## src/rtl/mix_pkg.sv

```systemverilog
// Shared types and stage arithmetic for the pipelined constant-mix datapath.
// Values are computed at 64 bits; callers keep the low OUT_W bits (mod 2^W).
package mix_pkg;

  localparam int MW = 64;

  typedef logic [MW-1:0] mw_t;

  typedef struct packed {
    mw_t  a;
    mw_t  b;
    mw_t  c;
    mw_t  d;
    logic mode;
  } mix_pay_t;

  function automatic mix_pay_t mix_s1(mw_t x);
    mix_pay_t p;
    p      = '0;
    p.a    = (x << 1) + x;
    p.b    = mw_t'(x[1:0]) * mw_t'(x[3:2]);
    return p;
  endfunction

  function automatic mix_pay_t mix_s2(mw_t a, mw_t b, mw_t k);
    mix_pay_t p;
    p   = '0;
    p.a = a;
    p.b = b;
    p.c = (a << 1) - k;
    p.d = b ^ k;
    return p;
  endfunction

  function automatic mw_t mix_s3(mw_t a, mw_t c, mw_t d);
    return (c ^ d) + a;
  endfunction

endpackage

```

## src/rtl/mix_stage_reg.sv

```systemverilog
// Payload + valid pipeline register with enable and async reset.
module mix_stage_reg #(
  parameter int unsigned PW = 8
) (
  input  logic          clk,
  input  logic          rst,
  input  logic          en_i,
  input  logic          valid_i,
  input  logic [PW-1:0] data_i,
  output logic          valid_o,
  output logic [PW-1:0] data_o
);

  logic          valid_q;
  logic [PW-1:0] data_q;

  always_ff @(posedge clk or posedge rst) begin
    if (rst) begin
      valid_q <= 1'b0;
      data_q  <= '0;
    end else if (en_i) begin
      valid_q <= valid_i;
      data_q  <= data_i;
    end
  end

  assign valid_o = valid_q;
  assign data_o  = data_q;

endmodule

```

## src/rtl/pipelined_mix_datapath.sv

```systemverilog
// Three-stage add/shift/xor/multiply mix against constant K with
// valid/ready backpressure, accumulate mode and a handshake counter.
module pipelined_mix_datapath
  import mix_pkg::*;
#(
  parameter int unsigned IN_W  = 6,
  parameter int unsigned OUT_W = 10,
  parameter int          K     = 66,
  parameter int unsigned CNT_W = 16
) (
  input  logic             clk,
  input  logic             rst,
  input  logic             in_valid,
  output logic             in_ready,
  input  logic [IN_W-1:0]  input_data,
  input  logic             in_mode,
  input  logic             acc_clr,
  output logic             out_valid,
  input  logic             out_ready,
  output logic [OUT_W-1:0] output_data,
  output logic [CNT_W-1:0] txn_count
);

  localparam int unsigned W = OUT_W;

  typedef struct packed {
    logic [W-1:0] a;
    logic [W-1:0] b;
    logic         mode;
  } s1_t;

  typedef struct packed {
    logic [W-1:0] a;
    logic [W-1:0] c;
    logic [W-1:0] d;
    logic         mode;
  } s2_t;

  logic         en;
  mix_pay_t     f1;
  mix_pay_t     f2;
  s1_t          s1_d;
  s1_t          s1_q;
  logic         s1_v_q;
  s2_t          s2_d;
  s2_t          s2_q;
  logic         s2_v_q;
  logic [W-1:0] r;
  logic [W-1:0] acc_base;
  logic [W-1:0] acc_sum;
  logic         out_v_d;
  logic         out_v_q;
  logic [W-1:0] out_d;
  logic [W-1:0] out_q;
  logic [W-1:0] acc_d;
  logic [W-1:0] acc_q;
  logic [CNT_W-1:0] cnt_d;
  logic [CNT_W-1:0] cnt_q;
  logic         unused_bits;

  // Single global stall: the whole pipe freezes while the output is held.
  assign en       = !out_v_q || out_ready;
  assign in_ready = en && !rst;

  always_comb begin
    f1        = mix_s1(mw_t'(input_data));
    s1_d.a    = W'(f1.a);
    s1_d.b    = W'(f1.b);
    s1_d.mode = in_mode;
  end

  mix_stage_reg #(.PW($bits(s1_t))) u_s1 (
    .clk     (clk),
    .rst     (rst),
    .en_i    (en),
    .valid_i (in_valid),
    .data_i  (s1_d),
    .valid_o (s1_v_q),
    .data_o  (s1_q)
  );

  always_comb begin
    f2 = mix_s2(mw_t'(s1_q.a), mw_t'(s1_q.b), mw_t'(K));
    s2_d.a    = W'(f2.a);
    s2_d.c    = W'(f2.c);
    s2_d.d    = W'(f2.d);
    s2_d.mode = s1_q.mode;
  end

  mix_stage_reg #(.PW($bits(s2_t))) u_s2 (
    .clk     (clk),
    .rst     (rst),
    .en_i    (en),
    .valid_i (s1_v_q),
    .data_i  (s2_d),
    .valid_o (s2_v_q),
    .data_o  (s2_q)
  );

  assign unused_bits = ^{f1, f2};

  // Clear takes effect before a coinciding accumulate.
  always_comb begin
    r = W'(mix_s3(mw_t'(s2_q.a), mw_t'(s2_q.c), mw_t'(s2_q.d)));
    acc_base = acc_clr ? '0 : acc_q;
    acc_sum  = acc_base + r;
    out_v_d  = out_v_q;
    out_d    = out_q;
    acc_d    = acc_base;
    if (en) begin
      out_v_d = s2_v_q;
      if (s2_v_q) begin
        if (s2_q.mode) begin
          out_d = acc_sum;
          acc_d = acc_sum;
        end else begin
          out_d = r;
        end
      end
    end
    cnt_d = cnt_q + CNT_W'(out_v_q && out_ready);
  end

  always_ff @(posedge clk or posedge rst) begin
    if (rst) begin
      out_v_q <= 1'b0;
      out_q   <= '0;
      acc_q   <= '0;
      cnt_q   <= '0;
    end else begin
      out_v_q <= out_v_d;
      out_q   <= out_d;
      acc_q   <= acc_d;
      cnt_q   <= cnt_d;
    end
  end

  assign out_valid   = out_v_q;
  assign output_data = out_q;
  assign txn_count   = cnt_q;

endmodule

```

## config.mk

```make
export PLATFORM = ihp-sg13g2
export DESIGN_NAME = pipelined_mix_datapath
export DESIGN_NICKNAME = d
export VERILOG_FILES = /design/src/rtl/mix_pkg.sv /design/src/rtl/mix_stage_reg.sv /design/src/rtl/pipelined_mix_datapath.sv
export SDC_FILE = /design/constraint.sdc
export NUM_CORES = 1
export LEC_CHECK = 0
export ABC_AREA = 1
export BUFFER_PORTS_ARGS = -buffer_cell sg13g2_buf_4
export CAP_MARGIN = 10
export CORE_MARGIN = 25
export CORE_UTILIZATION = 60
export DETAILED_ROUTE_END_ITERATION = 6
export PLACE_DENSITY = 0.77
export SLEW_MARGIN = 20
export SYNTH_ARGS = -nofsm -noshare
export SYNTH_HDL_FRONTEND = slang
export SYNTH_HIERARCHICAL = 1
export SYNTH_SLANG_ARGS = --single-unit
```

## constraint.sdc

```tcl
create_clock -name clk -period 4.3 [get_ports clk]
set_input_delay 0.215 -clock clk [delete_from_list [all_inputs] [get_ports clk]]
set_output_delay 0.215 -clock clk [all_outputs]
set_load 0.005 [all_outputs]
```

==> impl_metrics.toml, run 1 <==
[hold_path]
hold_depth = 3
worstHoldStart = "in_mode"
min_path_type = "input pin to register"

[finish]
syn_to_final_growth_pct = 9.21
n_antenna_cell = 0
layout.nets = 675
multi_input_area_um2 = 4240
layout-drive-gt1-share_pct = 29.1
regArea_um2 = 4460
fillers = 737

[clock_network]
clk_path_buf_depth = 2
clock_latency_ns = 0.34
cts_tree = "done"
postCtsSetupBuffers = 0
cts_resized = 0
cts-root-buf = "buf_4"
cts.sinks = 91
cts_buffers = 17
clk_pin_slew_worst_paths_ns = 0.04
h-tree-depth = 4
cts_hold_buf = 0

[pwr]
power_mw = 3.50
peakVddDrop_uv = 8170
powerDensity_nw_per_um2 = 341
leakage_nw = 366

[floorplanning]
coreArea_um2 = 15000
nWellTaps = 0
die-height_um = 175
die-area_um2 = 30600
pin_count = 40
initial_core_util_pct = 62.4
die_width_um = 175
rows = 32

[sta]
worst_pin_slew_ns = 0.363
period_share_pct = 47.0
post-route-min-period_ns = 2.02
grt_setup_unrepaired = "false"
final_max_slew_viol_count = 0
tns_ns = 0
slew-limit-headroom_pct = 85.5
finClkSkew_ns = 0.00588
fmax_mhz = 495
hold_viol = 0
drv_fanout = 1
setup_viol = 0

[run]
drv_cap = 0

[route]
wl_um = 12600
drc_errors = 0
postRouteAntennaNets = 0
wire_per_inst_um = 18.9
drt-vias-per-instance = 5.47
drtPass1Iterations = 4
drtIter0Drc = 112
via_count = 3640

[synth]
avgSynthCellArea_um2 = 16.2
ys_seq_area_share_pct = 47.5
synth_mux_area_share_pct = 0
synth_compound_area_share_pct = 4.37
syn_area_um2 = 9380
synth-xor-area-share_pct = 8.35
yosys.area_share.simple_pct = 32.5
ys_types = 28
synth_top_flop_cell = "dfrbpq_1"
synth-seq-cells = 91
synth_comb_area_leader = "simple AND/OR/NAND/NOR gates"
syn_inst = 578
yosysWarnings = 5

[place]
gp_congestion = 0.504
hpwlAfterDp_um = 10000
port_buffers = 39

[setup_path]
path_class = "register to register"
cp-end-kind = "register"
crit_path_start = "u_s2/data_o[1]$_DFFE_PP0P_"
worstPathArrival_ns = 2.25
r2r_start = "u_s2/data_o[1]$_DFFE_PP0P_"
required_ns = 4.52
path_cells = "inv_2 -> nand2_2 -> nand3_1 -> o21ai_1 -> xor2_1 -> nor2_1 -> o21ai_1 -> nand2_2 -> nand2_2 -> nand2_2 -> nand2_2 -> nand2_2 -> nand3_1 -> nand3_1 -> nand2_2 -> nand2_2 -> nand2_1 -> nand2_1 -> nand3_1 -> nand2_1"
worst-path-max-fanout = 5
cp-start-kind = "register"
cp_num_buf_inv = 1
crit_top_cell = "nand2_2"
ff2ff_path_depth = 20
cpPeakStageDelay_ns = 0.21
crit_family = "simple AND/OR/NAND/NOR gates"
cp_slowest_cell = "dfrbpq_1"
cp.depth = 20

[run_status]
outcome = "finished, violations left"
failed_checks = "fanout limit"

[global_routing]
antenna_found_initial = 0
grt-ovfl-total = 0
grt_first_pass_wirelength_um = 21300
grt_max_degree = 17
grtUsageTotal_pct = 5.81
grt_pass1_vias = 3752
==> path summary, 6_finish.rpt <==
kind,slack [ns],end
max,2.28,output_data[9]$_DFFE_PP0P_
min,0.05,u_s1/data_o[0]$_DFFE_PP0P_
max reg2reg,2.28,output_data[9]$_DFFE_PP0P_
min reg2reg,0.29,u_s1/valid_o$_DFFE_PP0P_
max in group asynchronous,3.38,acc_q[3]$_DFF_PP0_
min in group asynchronous,0.16,u_s1/data_o[2]$_DFFE_PP0P_
==> placed cells by master (no fill, tap or decap), types with 5 or more instances in the layout <==
cell type and count:
a21oi_1 14, a22oi_1 8, buf_1 31, buf_4 40, buf_8 16, dfrbpq_1 91
inv_1 43, nand2_1 135, nand2_2 125, nand2b_1 5, nand2b_2 6, nand3_1 31
nor2_1 12, nor2b_1 12, o21ai_1 20, tielo 9, xnor2_1 24, xor2_1 30
==> synth_stat cells, types with 2 or more instances <==
cell type | instances | area [um2]
xnor2_1 | 24 | 348
nor2_1 | 12 | 87.1
inv_1 | 38 | 207
a22oi_1 | 8 | 86.8
nand3b_1 | 2 | 25.4
xor2_1 | 30 | 435
inv_2 | 2 | 14.5
and2_1 | 2 | 18.1
nand2b_1 | 5 | 45.4
nor2_2 | 2 | 21.8
nand3_1 | 31 | 281
nand2_1 | 135 | 980
dfrbpq_1 | 91 | 4460
nand2b_2 | 6 | 87.1
buf_8 | 5 | 118
buf_16 | 6 | 272
o21ai_1 | 20 | 181
nand2_2 | 125 | 1360
nor2b_1 | 12 | 109
a21oi_1 | 14 | 127
==> layer usage <==
| metal | wire length, um | GRT usage [%] |
|---|---|---|
| Metal5 | 0 | 0 |
| Metal4 | 241 | 0.0724 |
| Metal3 | 5330 | 9.15 |
| Metal2 | 7010 | 14.6 |
==> sequential cells by signal (all words and copies together) (netlist names) <==
register and flops:
acc_q 10, out_valid 1, output_data 10, txn_count 16
u_s1/data_o 21, u_s1/valid_o 1, u_s2/data_o 31, u_s2/valid_o 1
==> per-stage QoR <==
stage / cells / util, % / setup WS (ns) / hold WS (ns) / cell area (um2)
3_5_place_dp: 644 / 65.3 / 2.27 / 0.281 / 9830
3_3_place_gp: 644 / 65.3 / 2.34 / 0.274 / 9830
6_report: 666 / 68.1 / 2.28 / 0.0513 / 10200
4_1_cts: 666 / 68.1 / 2.31 / 0.0337 / 10200
2_1_floorplan: 586 / - / 2.52 / 0.266 / 9440
5_1_grt: 666 / 68.1 / 2.02 / 0.0240 / 10200
==> cell type report <==
type / count / share of cell area, %
sequential: 91 / 43.5
multi-input combinational: 432 / 41.4
timing repair buffer: 70 / 7.72
clock buffer: 17 / 3.83
inverter: 42 / 2.67
tie: 9 / 0.638
clock inverter: 5 / 0.266
==> cell families after synthesis <==
group                  after synthesis
XOR/XNOR                            54
AND/OR/NAND/NOR                    335
flip-flops                          91
buffers and inverters               54
other                                1
AO/OA/AOI/OAI                       43
==> worst min-delay path, cell delays in order <==
cell and delay [ns]:
buf_4 0.06, nand2_1 0.04, nand2_2 0.04
==> where the power goes <==
group          switching (mW)  internal [mW]  total [mW]
Sequential              0.137           1.54        1.68
Combinational           0.750          0.584        1.33
Clock                   0.202          0.284       0.486
Total                    1.09           2.41        3.50
Power figures use the tool's default switching activity.
==> run 2: changes to the inputs <==
--- a/config.mk
+++ b/config.mk
@@ -5,7 +5,7 @@
 export SDC_FILE = /design/constraint.sdc
 export NUM_CORES = 1
 export LEC_CHECK = 0
-export ABC_AREA = 1
+export ABC_AREA = 0
 export BUFFER_PORTS_ARGS = -buffer_cell sg13g2_buf_4
 export CAP_MARGIN = 10
 export CORE_MARGIN = 25
==> constraint.sdc (replaced) <==
create_clock -name clk -period 2 [get_ports clk]
set_input_delay 0.1 -clock clk [delete_from_list [all_inputs] [get_ports clk]]
set_output_delay 0.1 -clock clk [all_outputs]
set_load 0.005 [all_outputs]
==> run 2 against run 1 <==
The run ends with fanout limit, setup timing unresolved. Maximum frequency fell by 15%. Via count rose by 9.7%. Core utilization rose by 5.9 points. Synthesized cell count fell by 11%. Combinational power rose to 2.8 times the previous value. First-iteration DRC count rose by 59%. Clock skew rose by 0.00088 ns. Design area rose by 9.1%. Critical endpoint is now acc_q[9]$_DFF_PP0_.
==> impl_metrics.toml, run 2 <==
[setup_path]
cp_num_buf_inv = 4
reg2reg_to = "acc_q[9]$_DFF_PP0_"
r2r_start = "u_s2/data_o[11]$_DFFE_PP0P_"
cpPeakStageDelay_ns = 0.20
cp-start-kind = "register"
worst-path-max-fanout = 4
cp.depth = 17
crit_path_start = "u_s2/data_o[11]$_DFFE_PP0P_"
path_cells = "xor2_1 -> buf_2 -> a21o_2 -> a21oi_2 -> nor4_2 -> o21ai_1 -> buf_2 -> and2_2 -> a221oi_1 -> o21ai_1 -> a21o_1 -> o21ai_1 -> buf_2 -> buf_1 -> or4_1 -> nand4_1 -> nand3_1"
cp_slowest_cell = "nor4_2"
required_ns = 2.22
reg2reg_slack_ns = -0.37
crit_family = "compound AO/OA/AOI/OAI gates"
worstPathArrival_ns = 2.59
ff2ff_path_depth = 17
cp-end-kind = "register"
path_class = "register to register"

[clock_network]
cts.sinks = 91
clock_latency_ns = 0.34
cts_buffers = 17
cts-root-buf = "buf_4"
h-tree-depth = 4
clk_pin_slew_worst_paths_ns = 0.04
clk_path_buf_depth = 2
cts_tree = "done"

[hold_path]
hold_depth = 3
worstHoldStart = "input_data[1]"
min_path_type = "input pin to register"
min_to = "u_s1/data_o[12]$_DFFE_PP0P_"

[pwr]
power_mw = 8.29
peakVddDrop_uv = 28700
leakage_nw = 327
powerDensity_nw_per_um2 = 742

[floorplanning]
nWellTaps = 0
die_width_um = 176
die-height_um = 176
rows = 32
die-area_um2 = 30900
coreArea_um2 = 15100
pin_count = 40
initial_core_util_pct = 62.8

[finish]
layout.nets = 692
fillers = 633
largest_register_ffs = 31
syn_to_final_growth_pct = 18.0
final_common_cell = "buf_1"
regArea_um2 = 4460
layout-drive-gt1-share_pct = 14.9
fin_util_pct = 74.0
layout_common_cells = "109 x buf_1, 89 x dfrbpq_1, 53 x mux2_1, 47 x xnor2_1, 44 x nand2_1"
n_antenna_cell = 0
multi_input_area_um2 = 4600

[sta]
drv_fanout = 1
grt_setup_unrepaired = "true"
setup_viol = 8
period_share_pct = 118
worst_pin_slew_ns = 0.293
slew-limit-headroom_pct = 88.3
final_max_slew_viol_count = 0
fmax_mhz = 423
finClkSkew_ns = 0.00677
setup_ws_ns = -0.367
hold_viol = 0
hold_slack_ns = 0.0337
post-route-min-period_ns = 2.37

[synth]
synth.top_cell.area_share_pct = 47.1
syn_inst = 512
synthTopCellsByCount = "91 x dfrbpq_1, 53 x mux2_1, 47 x xnor2_1, 44 x nand2_1, 33 x xor2_1"
avgSynthCellArea_um2 = 18.5
synth-seq-cells = 91
ys_seq_area_share_pct = 47.1
synth_top_flop_cell = "dfrbpq_1"
yosysMostFrequentCell = "dfrbpq_1"
synth_area_leaders = "dfrbpq_1 47%, mux2_1 10%, xnor2_1 7.2%"
syn_area_um2 = 9470
yosysWarnings = 5
yosys.area.top_type = "dfrbpq_1"
ys_types = 34

[place]
hpwlAfterDp_um = 11100
port_buffers = 39
gp_congestion = 0.485

[route]
drc_errors = 0
via_count = 3992
drtPass1Iterations = 4
drtIter0Drc = 178
postRouteAntennaNets = 0
wire_per_inst_um = 21.5
drt-vias-per-instance = 5.84
wl_um = 14700

[global_routing]
antenna_found_initial = 0
grt_pass1_vias = 3996
grt_first_pass_wirelength_um = 24100
grt-ovfl-total = 0
grt_max_degree = 17
grtUsageTotal_pct = 6.58

[run_status]
failed_checks = "fanout limit, setup timing"
outcome = "finished, violations left"

[run]
drv_cap = 0
-- run 2: cell types whose count changed after synthesis, moves of 10 or more --
cell	previous run	this run
nand2_1	135	44
buf_1	0	15
nor2_1	12	31
inv_1	38	14
nand2_2	125	0
nand3_1	31	11
and2_1	2	12
xnor2_1	24	47
nor3_1	1	15
mux2_1	0	53
-- run 2: logic make-up (layout without fill, tap and decap cells) --
kind of cell	count (synthesis)	after routing	share of synthesized area, %
AND/OR/NAND/NOR	176	176	16.6
multiplexers	57	57	11.0
XOR/XNOR	80	80	12.3
other	1	9	0.0766
AO/OA/AOI/OAI	68	68	7.74
buffers and inverters	39	202	5.32
flip-flops	91	91	47.1
-- run 2: how the worst max path moves through the flow --
| stage | endpoint | slack [ns] |
|---|---|---|
| after detailed placement | output_data[9]$_DFFE_PP0P_ | -0.29 |
| after floorplan | output_data[9]$_DFFE_PP0P_ | -0.21 |
| after CTS | output_data[9]$_DFFE_PP0P_ | -0.27 |
| after global placement | output_data[9]$_DFFE_PP0P_ | -0.20 |
| final | acc_q[9]$_DFF_PP0_ | -0.37 |
| after global routing | output_data[8]$_DFFE_PP0P_ | -0.58 |
-- run 2: per-layer routing --
metal	share of wire, %	vias up	global-route usage [%]	routed length [um]
Metal1	-	2160	-	-
Metal2	56	1757	17.0	8170
Metal3	42	75	10.1	6160
Metal4	2.5	0	0.0144	366
Metal5	0	-	0	0
-- run 2: metrics by stage --
stage	setup TNS, ns	cells	worst slack [ns]	instance area [um2]
6_report	-2.22	683	-0.367	11200
5_1_grt	-3.73	683	-0.580	11200
4_1_cts	-1.57	674	-0.270	11000
3_5_place_dp	-1.65	645	-0.290	10500
3_3_place_gp	-1.00	645	-0.203	10500
2_1_floorplan	-0.869	520	-0.208	9570
-- run 2: worst reg2reg max path: stages, from the launching register on --
cell and delay, ns:
dfrbpq_2 0.19, xor2_1 0.17, buf_2 0.12, a21o_2 0.12, a21oi_2 0.10, nor4_2 0.21
o21ai_1 0.12, buf_2 0.10, and2_2 0.09, a221oi_1 0.16, o21ai_1 0.15, a21o_1 0.17
o21ai_1 0.11, buf_2 0.13, buf_1 0.08, or4_1 0.08, nand4_1 0.09, nand3_1 0.06
-- run 2: final cells by class --
type                       count  area share [%]
timing repair buffer         166            13.9
multi-input combinational    381            41.1
tie                            9           0.584
clock buffer                  17            3.51
inverter                      14           0.682
sequential                    91            39.9
clock inverter                 5           0.244
-- run 2: power by group --
part / total (mW) / internal (mW) / switching [mW]
Sequential: 3.43 / 3.19 / 0.244
Combinational: 3.79 / 1.91 / 1.88
Clock: 1.07 / 0.611 / 0.454
-- run 2: timing repair --
item	CTS	global route
setup buffers	3	8
setup endpoints to repair	8	11
pin swaps	5	14
gates resized for setup	2	16
hold buffers	4	1
hold endpoints to repair	5	1
==> run 3: changes to the inputs <==
--- a/config.mk
+++ b/config.mk
@@ -6,12 +6,12 @@
 export NUM_CORES = 1
 export LEC_CHECK = 0
 export ABC_AREA = 0
-export BUFFER_PORTS_ARGS = -buffer_cell sg13g2_buf_4
 export CAP_MARGIN = 10
 export CORE_MARGIN = 25
-export CORE_UTILIZATION = 60
+export CORE_UTILIZATION = 58
 export DETAILED_ROUTE_END_ITERATION = 6
-export PLACE_DENSITY = 0.77
+export DONT_BUFFER_PORTS = 1
+export PLACE_DENSITY = 0.75
 export SLEW_MARGIN = 20
 export SYNTH_ARGS = -nofsm -noshare
 export SYNTH_HDL_FRONTEND = slang
==> constraint.sdc (replaced) <==
create_clock -name clk -period 1.9 [get_ports clk]
set_input_delay 0.095 -clock clk [delete_from_list [all_inputs] [get_ports clk]]
set_output_delay 0.095 -clock clk [all_outputs]
set_load 0.005 [all_outputs]
==> run 3 against run 2 <==
The run still ends with fanout limit, setup timing unresolved. Core utilization fell by 5.2 points. Maximum frequency rose by 2.7%. Sequential power rose by 5.8%. Critical path depth did not move. Cell count fell by 1.0%. Design area fell by 2.3%. Critical endpoint unchanged. Highest routed layer is now Metal5.
==> impl_metrics.toml, run 3 (synthesis gave the netlist of run 2 again) <==
[run_status]
outcome = "finished, violations left"
failed_checks = "fanout limit, setup timing"

[clock_network]
cts-root-buf = "buf_4"
clk_pin_slew_worst_paths_ns = 0.04
clock_latency_ns = 0.34
h-tree-depth = 4
cts_tree = "done"
clk_path_buf_depth = 2
cts.sinks = 91
cts_buffers = 17

[finish]
layout_common_cells = "133 x buf_1, 88 x dfrbpq_1, 53 x mux2_1, 47 x xnor2_1, 43 x nand2_1"
layout.nets = 685
n_antenna_cell = 0
largest_register_ffs = 31
final_common_cell = "buf_1"
layout-drive-gt1-share_pct = 10.7
syn_to_final_growth_pct = 15.3

[sta]
hold_viol = 0
setup_viol = 10
finClkSkew_ns = 0.0106
drv_fanout = 1
final_max_slew_viol_count = 0
grt_setup_unrepaired = "true"
slew-limit-headroom_pct = 82.7
fmax_mhz = 434
setup_ws_ns = -0.404
post-route-min-period_ns = 2.30
period_share_pct = 121
worst_pin_slew_ns = 0.433

[floorplanning]
nWellTaps = 0
pin_count = 40
initial_core_util_pct = 59.7
die_width_um = 178
rows = 33
coreArea_um2 = 15900
die-area_um2 = 31600
die-height_um = 178

[route]
wl_metal4_um = 613
drtIter0Drc = 168
metal3_length_um = 6150
drtPass1Iterations = 4
via_count = 4084
metal2_length_um = 8620
drc_errors = 0
drt-vias-per-instance = 6.04
wl_um = 15400
wire_per_inst_um = 22.8
postRouteAntennaNets = 0

[pwr]
p_comb_share_pct = 45.4
internal_power_mw = 5.93
leakage_nw = 376
clockPowerShare_pct = 12.9
seqPwrFrac_pct = 41.7
power_mw = 8.71
switchingPower_mw = 2.78
powerDensity_nw_per_um2 = 798
peakVddDrop_uv = 11600
switching_share_pct = 31.9

[global_routing]
grt_first_pass_wirelength_um = 25100
antenna_found_initial = 0
grt_max_degree = 17
grt-ovfl-total = 0
grt_pass1_vias = 4103
grtUsageTotal_pct = 6.79

[hold_path]
min_path_type = "input pin to register"

[place]
hpwlAfterDp_um = 11400
port_buffers = 0
gp_congestion = 0.492
place_ws_ns = -0.482

[setup_path]
worstPathArrival_ns = 2.51
cp_num_buf_inv = 4
path_class = "register to register"
required_ns = 2.11
worst-path-max-fanout = 6
path_cells = "xor2_1 -> buf_1 -> a21oi_2 -> buf_2 -> nor2_1 -> mux2_1 -> o21ai_1 -> a21o_2 -> a221oi_1 -> buf_2 -> nor3_2 -> a21oi_2 -> a221oi_1 -> buf_2 -> a221oi_1 -> a21o_2 -> nand3_1"
cp-start-kind = "register"
cp_slowest_cell = "a221oi_1"
cp-end-kind = "register"
cpPeakStageDelay_ns = 0.21
crit_family = "compound AO/OA/AOI/OAI gates"

[run]
drv_cap = 0
## run 3: changes by cell type in the layout (fill, tap and decap cells not counted), sizes merged
cell / before / now
dlygate4sd3: 5 / 10
buf: 178 / 166
## run 3: final timing paths
kind / cells after the start / slack [ns] / start / end
worst min-delay path: 3 / 0.01 / input_data[5] / u_s1/data_o[17]$_DFFE_PP0P_
worst min register to register: 1 / 0.30 / txn_count[15]$_DFF_PP0_ / txn_count[15]$_DFF_PP0_
max in group asynchronous: 3 / 1.30 / rst / output_data[7]$_DFFE_PP0P_
min in group asynchronous: 1 / 0.03 / rst / u_s2/data_o[1]$_DFFE_PP0P_
worst max register to register: 17 / -0.40 / u_s2/data_o[2]$_DFFE_PP0P_ / acc_q[9]$_DFF_PP0_
worst max-delay path: 17 / -0.40 / u_s2/data_o[2]$_DFFE_PP0P_ / acc_q[9]$_DFF_PP0_
## run 3: power by group through the flow
stage,logic (mW),clock network [mW],registers [mW]
global route,4.34,1.22,3.69
finish,3.96,1.12,3.63
floorplan,2.64,0,3.57
CTS,3.72,1.14,3.65
global placement,3.38,0,3.66
detailed placement,3.53,0,3.67
## run 3: routing by layer
| layer | vias to the layer above | track usage, % | part of all wire, % |
|---|---|---|---|
| Metal5 | - | 0 | 0.058 |
| Metal4 | 2 | 0.230 | 4.0 |
| Metal3 | 120 | 10.0 | 40 |
| Metal2 | 1826 | 17.8 | 56 |
| Metal1 | 2136 | - | - |
## run 3: final cells by class
cell class                 count  area, um2
inverter                      14       76.2
timing repair buffer         159       1270
multi-input combinational    381       4620
tie                            9       65.3
sequential                    91       4460
fill                         743       4940
clock inverter                 5       27.2
clock buffer                  17        392
## run 3: worst min-delay path, delay by kind of cell
kind / cells / cell delay [ns]
mux: 1 / 0.11
compound gates: 1 / 0.05
simple gates: 1 / 0.06
## run 3: stage by stage
| stage | setup TNS (ns) | cells | cell area [um2] | hold WS (ns) | util [%] |
|---|---|---|---|---|---|
| finish | -2.92 | 676 | 10900 | 0.0112 | 68.8 |
| global route | -4.85 | 676 | 10900 | 0.00136 | 68.8 |
| CTS | -2.58 | 669 | 10800 | 0.0000945 | 68.1 |
| detailed placement | -2.85 | 612 | 10000 | 0.226 | 63.0 |
| global placement | -1.65 | 612 | 10000 | 0.219 | 63.0 |
| floorplan | -1.60 | 520 | 9570 | 0.214 | - |
## run 3: what timing repair did
action | CTS | global route
setup buffers | 25 | 7
resized for setup | 7 | 18
pin swaps | 21 | 22
endpoints found under the hold margin | 20 | 0
endpoints found under the setup margin | 8 | 13
hold buffers | 10 | 0
